===== src/rtl/digit_serial_addsub.sv =====
// Digit-serial add/subtract unit: an N-bit operand pair is processed D bits per
// cycle, LSB digit first, with a registered carry/borrow between digits.
module digit_serial_addsub #(
  parameter int N = 8,
  parameter int D = 2
) (
  input  logic         clk,
  input  logic         rst_n,
  input  logic         start,
  input  logic         mode,
  input  logic [N-1:0] a,
  input  logic [N-1:0] b,
  output logic         busy,
  output logic         done,
  output logic [N-1:0] y,
  output logic         cout,
  output logic         zero,
  output logic         neg,
  output logic         ovf
);
  localparam int NDIG = N / D;
  localparam int CW   = (NDIG > 1) ? $clog2(NDIG) : 1;

  if (N < 2 || D < 1 || D > N || (N % D) != 0) begin : gParamCheck
    $error("digit_serial_addsub: N must be >= 2 and a multiple of D, with 1 <= D <= N");
  end

  typedef enum logic [1:0] {IDLE, RUN, DONE} state_e;

  state_e        state_q, state_d;
  logic [N-1:0]  opA_q, opA_d, opB_q, opB_d, acc_q, acc_d;
  logic          mode_q, mode_d, signA_q, signA_d, signB_q, signB_d;
  logic          carry_q, carry_d;
  logic [CW-1:0] digitCnt_q, digitCnt_d;
  logic [N-1:0]  y_q, y_d;
  logic          cout_q, cout_d, zero_q, zero_d, neg_q, neg_d, ovf_q, ovf_d;

  logic [D:0]    digitSum;
  logic [N-1:0]  digitExt, accNext;
  logic          ovfNext;

  // One digit of the cascaded adder/subtractor; the top bit is carry or borrow.
  always_comb begin
    if (mode_q) begin
      digitSum = {1'b0, opA_q[D-1:0]} - {1'b0, opB_q[D-1:0]} - {{D{1'b0}}, carry_q};
    end else begin
      digitSum = {1'b0, opA_q[D-1:0]} + {1'b0, opB_q[D-1:0]} + {{D{1'b0}}, carry_q};
    end
    digitExt = N'(digitSum[D-1:0]);
    accNext  = (acc_q >> D) | (digitExt << (N - D));
    if (mode_q) begin
      ovfNext = (signA_q != signB_q) && (accNext[N-1] != signA_q);
    end else begin
      ovfNext = (signA_q == signB_q) && (accNext[N-1] != signA_q);
    end
  end

  always_comb begin
    state_d    = state_q;
    opA_d      = opA_q;
    opB_d      = opB_q;
    acc_d      = acc_q;
    mode_d     = mode_q;
    signA_d    = signA_q;
    signB_d    = signB_q;
    carry_d    = carry_q;
    digitCnt_d = digitCnt_q;
    y_d        = y_q;
    cout_d     = cout_q;
    zero_d     = zero_q;
    neg_d      = neg_q;
    ovf_d      = ovf_q;
    case (state_q)
      IDLE, DONE: begin
        state_d = IDLE;
        if (start) begin
          opA_d      = a;
          opB_d      = b;
          mode_d     = mode;
          signA_d    = a[N-1];
          signB_d    = b[N-1];
          carry_d    = 1'b0;
          digitCnt_d = '0;
          state_d    = RUN;
        end
      end
      RUN: begin
        opA_d   = opA_q >> D;
        opB_d   = opB_q >> D;
        acc_d   = accNext;
        carry_d = digitSum[D];
        // Results become visible only once the final digit has been folded in.
        if (digitCnt_q == CW'(NDIG - 1)) begin
          y_d     = accNext;
          cout_d  = digitSum[D];
          zero_d  = (accNext == '0);
          neg_d   = accNext[N-1];
          ovf_d   = ovfNext;
          state_d = DONE;
        end else begin
          digitCnt_d = digitCnt_q + 1'b1;
        end
      end
      default: state_d = IDLE;
    endcase
  end

  always_ff @(posedge clk or negedge rst_n) begin
    if (!rst_n) begin
      state_q    <= IDLE;
      opA_q      <= '0;
      opB_q      <= '0;
      acc_q      <= '0;
      mode_q     <= 1'b0;
      signA_q    <= 1'b0;
      signB_q    <= 1'b0;
      carry_q    <= 1'b0;
      digitCnt_q <= '0;
      y_q        <= '0;
      cout_q     <= 1'b0;
      zero_q     <= 1'b0;
      neg_q      <= 1'b0;
      ovf_q      <= 1'b0;
    end else begin
      state_q    <= state_d;
      opA_q      <= opA_d;
      opB_q      <= opB_d;
      acc_q      <= acc_d;
      mode_q     <= mode_d;
      signA_q    <= signA_d;
      signB_q    <= signB_d;
      carry_q    <= carry_d;
      digitCnt_q <= digitCnt_d;
      y_q        <= y_d;
      cout_q     <= cout_d;
      zero_q     <= zero_d;
      neg_q      <= neg_d;
      ovf_q      <= ovf_d;
    end
  end

  assign busy = (state_q == RUN);
  assign done = (state_q == DONE);
  assign y    = y_q;
  assign cout = cout_q;
  assign zero = zero_q;
  assign neg  = neg_q;
  assign ovf  = ovf_q;
endmodule

===== config.mk =====
export PLATFORM = asap7
export DESIGN_NAME = digit_serial_addsub
export DESIGN_NICKNAME = d
export VERILOG_FILES = /design/src/rtl/digit_serial_addsub.sv
export SDC_FILE = /design/constraint.sdc
export NUM_CORES = 1
export LEC_CHECK = 0
export BUFFER_PORTS_ARGS = -buffer_cell BUFx2_ASAP7_75t_R
export CORE_MARGIN = 1.2
export CORE_UTILIZATION = 40
export CORNER = BC
export CTS_CLUSTER_SIZE = 12
export DETAILED_ROUTE_END_ITERATION = 8
export HOLD_SLACK_MARGIN = 3.0
export SYNTH_ARGS = -nofsm -noshare
export SYNTH_HDL_FRONTEND = slang
export SYNTH_SLANG_ARGS = --single-unit

===== constraint.sdc =====
# times in ps, capacitances in fF
create_clock -name clk -period 490 [get_ports clk]
set_clock_uncertainty 5 [all_clocks]
set_input_delay 147 -clock clk [delete_from_list [all_inputs] [get_ports clk]]
set_output_delay 147 -clock clk [all_outputs]
set_load 5 [all_outputs]

Yosys cells after proc, flatten, opt, wreduce, memory -nomap -nowiden
Index checks and enable logic that the tools add are counted.
- bits in registers: 44
- input bits: 20
- output and inout port bits: 14
- word-level logic and storage cells: 53
- $add $sub $neg: 5
- equality and inequality tests: 9
- multiplexer cells: 14
- bitwise operators: 1
- reduce and logical (&&, ||, !) cells: 10
- operators by type and width (cell ; count):
    one-hot mux 8 bit (2 select lines) ; 2
    two-way mux 8 bit ; 2
    logical NOT 8 bit ; 1
    bitwise OR 6 x 8 -> 8 bit ; 1
    one-hot mux 2 bit (2 select lines) ; 2
    two-way mux 2 bit ; 3
    AND reduction 2 bit ; 3
    equality test 2 bit (second input constant) ; 2
    != test 2 bit (second input constant) ; 2
    adder 2 x 2 -> 3 bit ; 1
    adder 3 x 1 -> 3 bit ; 1
    two-way mux 1 bit ; 3
    two-way mux 3 bit ; 1
    AND reduction 3 bit ; 1
    subtractor 2 x 2 -> 3 bit ; 1
    subtractor 3 x 1 -> 3 bit ; 1
    adder 2 x 1 -> 2 bit (second input constant) ; 1
    equality test 2 x 1 -> 1 bit (second input constant) ; 1
    logical AND 1 bit ; 2
    logical NOT 2 bit ; 1
    != test 1 bit ; 2
    != test 2 x 1 -> 1 bit (second input constant) ; 1
    one-hot mux 1 bit (2 select lines) ; 1
    nonzero test 2 bit ; 1
    other kinds (2) ; 2

Depth between registers and ports, before layout
- depth in word-level cells: 7
- depth in mapped cells: 7

Worst setup path before layout
Ideal clock, no wire load.
- path kind: reg2out
- from: reg state_q[0]
- to: out busy
- data arrival time: 107.0 ps
- required time: 338.0 ps
- slack: 231.0 ps
- stages on the path, launching flop included: 5
- buffers on the path: 1
- cell sequence: DFFASRHQNx1 > BUFx6f > INVx5 > NAND2x2 > INVx2
- cells in the longest elaborated chain, start to end: 1
- ends and longest elaborated chain (what ; RTL line ; RTL):
    start: declaration ; 30 ; state_e state_q, state_d;
    start signal: assignment ; 125 ; state_q <= state_d;
    equality test 2 x 1 -> 1 bit ; 142 ; assign busy = (state_q == RUN);
    end: declaration ; 13 ; output logic busy,
Every way passes these cells.

Final worst setup path
- from: reg state_q[1]
- to: out busy
Same word-level chain as after synthesis.

==> reports/results.txt <==
RSZ-0062 raised after global routing = false
ANT nets after route = 0
Clk sinks = 41
Area of the mapped netlist = 28.3 sq um
Yosys cell types = 28
Setup Crit Path Kind = flop to output pin
Initial Utilization = 41.8%
Die height = 10.8 um
Worst Path Required = 338 ps
I/O Pins = 34
Synth-to-Final Area Change = 20.2%
Global routing's busiest layer = M2
Synth Instances = 179
Setup TNS = 0 ps
Post-Layout Inst Area = 34.0 sq um
Final net count = 274
Max-slew headroom = 58.4%
Hold WC Path Type = flop to flop
Port buffer count = 33
Placeable core area = 67.8 sq um
Critical Path AT = 214 ps
GRT Residual Overflow = 0
R2R Setup Slk = 253 ps
Hold Fails Final Rpt = 0
YS warnings = 1
DR WL/cell = 1.54 um
Avg Cell Area, Syn = 0.158 sq um
Slew of the pin with the lowest slew margin = 133 ps
Compound-Gate Fraction of Synth Area = 21.3%
Vias post-DR = 1,833
Fraction of layout cells with a size suffix above 1 = 25.5%
CP Cell Sequence = NAND2x2 -> INVx2 -> BUFx2
Post-CTS Hold Buffers = 0
Largest net degree at the start of global routing = 42
Static leakage = 14.1 nW
Register-to-Register Path Depth = 5
CP endpoint kind = output pin
CP startpoint kind = flop
Worst hold stages = 1
CTS H-tree depth = 2
Reg clk slew, reported paths = 28 ps
Cell row count = 30
Min Tclk post-route = 366 ps
Seq/Total Area, Yosys = 54.9%
Drt initial violations = 38
Number of max-cap violations = 0
P per Cell Area = 20,300 mW/mm^2
M2 WL = 182 um
Fmax = 2730 MHz
Total length of routed M4 wires = 55 um
Inserted Clock Buffers = 5
Vias in the first global route = 1,636
Global placement routability congestion = 0.525
CTS tree = built
Post-CTS Setup Bufs = 0
Clock Latency Late Sink = 40 ps
GR Layer Usage M3 = 9.69%
# resized after CTS = 0
M4 GRT Util = 2.55%
DRC violations left = 0
CP max FO = 20
Synthesis-stage register bit count = 41
DP HPWL = 350 um
M3 wire len = 217 um
Drt total wl = 480 um
Die W = 10.8 um
First-pass GRT wire length = 779 um
Slowest cell on crit path = DFFASRHQNx1
XOR/XNOR Fraction of Synth Area = 0.566%
Outcome = complete, no violations
Inserted Diodes = 0
Largest stage delay, worst path = 84 ps
Root Buffer = BUFx2
Die area = 117 sq um
Simple-gate area share of the yosys netlist = 10.3%
Clock Tree Buf Depth = 2
Peak supply drop = 0.00424 V
Drt pass-1 iters = 2
Adder and majority gate portion of the synthesized area = 2.88%
DP Area = 33.1 sq um
Gr usage total = 5.40%
Largest family of logic cells by synthesized area = compound AO/OA/AOI/OAI gates
Fin. max-slew vios = 0
M2 track demand over resource = 12.2%
Via density per instance = 5.89
Final period util = 74.7%
Final setup violation count = 0
## cells in the mapped netlist, drive strengths merged
| master | number | area, sq um |
|---|---|---|
| DFFASRHQN | 41 | 15.5 |
| INV | 35 | 1.72 |
| AO21 | 22 | 1.95 |
| AO32 | 17 | 1.98 |
| BUF | 9 | 1.09 |
| NAND2 | 9 | 0.846 |
| OA21 | 8 | 0.816 |
| AND3 | 7 | 0.612 |
| AND2 | 6 | 0.642 |
| NOR2 | 6 | 0.525 |
| AOI21 | 4 | 0.467 |
| FA | 4 | 0.816 |
| OAI21 | 4 | 0.467 |
| AND4 | 2 | 0.204 |
| AO221 | 1 | 0.160 |
| AOI211 | 1 | 0.175 |
| OR4 | 1 | 0.102 |
| TIEHI | 1 | 0.0437 |
| XNOR2 | 1 | 0.160 |
## per-layer routing
metal | part of all wire [%] | up-vias
M7 | 0 | -
M6 | 0 | 0
M5 | 5.2 | 0
M4 | 11 | 25
M3 | 45 | 95
M2 | 38 | 1023
M1 | - | 690
## power breakdown
| group | switching (W) | internal [W] |
|---|---|---|
| Sequential | 0.0000540 | 0.000213 |
| Clock | 0.0000409 | 0.0000440 |
| Combinational | 0.000189 | 0.000151 |
## final cells by class
cell class / count / area [sq um]
Fill cell: 398 / 33.8
Sequential cell: 41 / 15.5
Multi-Input combinational cell: 93 / 9.93
Timing Repair Buffer: 33 / 2.41
Tie cell: 41 / 1.79
Tap cell: 60 / 1.75
Inverter: 35 / 1.72
Clock buffer: 8 / 0.904
## sequential cells by signal, summed over array words and instances, names as in the netlist, 2 cells and up
name and count:
opA_q 8, opB_q 8, state_q 2, acc_q 6
y 8, digitCnt_q 2
## final timing paths
path	start	to
worst max register to register	state_q[1]$_DFFE_PN0P_	zero$_DFFE_PN0P_
max in group asynchronous	rst_n	opA_q[5]$_DFFE_PN0P_
worst min-delay path	acc_q[2]$_DFFE_PN0P_	acc_q[2]$_DFFE_PN0P_
worst min register to register	acc_q[2]$_DFFE_PN0P_	acc_q[2]$_DFFE_PN0P_
worst max-delay path	state_q[1]$_DFFE_PN0P_	busy
min in group asynchronous	rst_n	y[4]$_DFFE_PN0P_
## through the flow
step	cells	total power, W	hold slack (ps)	setup slack, ps	utilization (%)
floorplan	219	0.000581	36.4	231	-
global placement	303	0.000612	38.6	175	48.9
detailed placement	303	0.000613	38.7	172	48.9
CTS	311	0.000696	39.3	125	50.2
global route	311	0.000720	40.3	116	50.2
finish	311	0.000692	39.2	124	50.2
## worst max-delay path: cells and delay by family (launching register included)
family,cells,cell delay [ps]
simple gates,1,45
buf+inv,2,41
flops,1,84
## placed cells by master, fill, tap and decap left out, types with 2 or more instances in the layout
master / netlist / final
DFFASRHQNx1: 41 / 41
TIEHIx1: 1 / 41
BUFx2: 3 / 39
INVx1: 31 / 31
AO21x1: 20 / 20
AO32x1: 17 / 17
NAND2x1: 8 / 8
OA21x2: 8 / 8
AND3x1: 7 / 7
NOR2x1: 6 / 6
AND2x2: 4 / 4
OAI21x1: 4 / 4
AOI21x1: 4 / 4
FAx1: 4 / 4
INVx2: 2 / 2
AND2x4: 2 / 2
AO21x2: 2 / 2
AND4x1: 2 / 2
BUFx12: 0 / 2
## cells by family (layout without fill, tap and decap cells)
family                     after synthesis  count (layout)
AOI/OAI and AO/OA                       57              57
xor gates and xnor gates                 1               1
adders and majority gates                4               4
buffers and inverters                   44              76
DFF                                     41              41
other                                    1              41
and+or+nand+nor                         31              31
No activity file was read; power rests on OpenSTA's default activity.
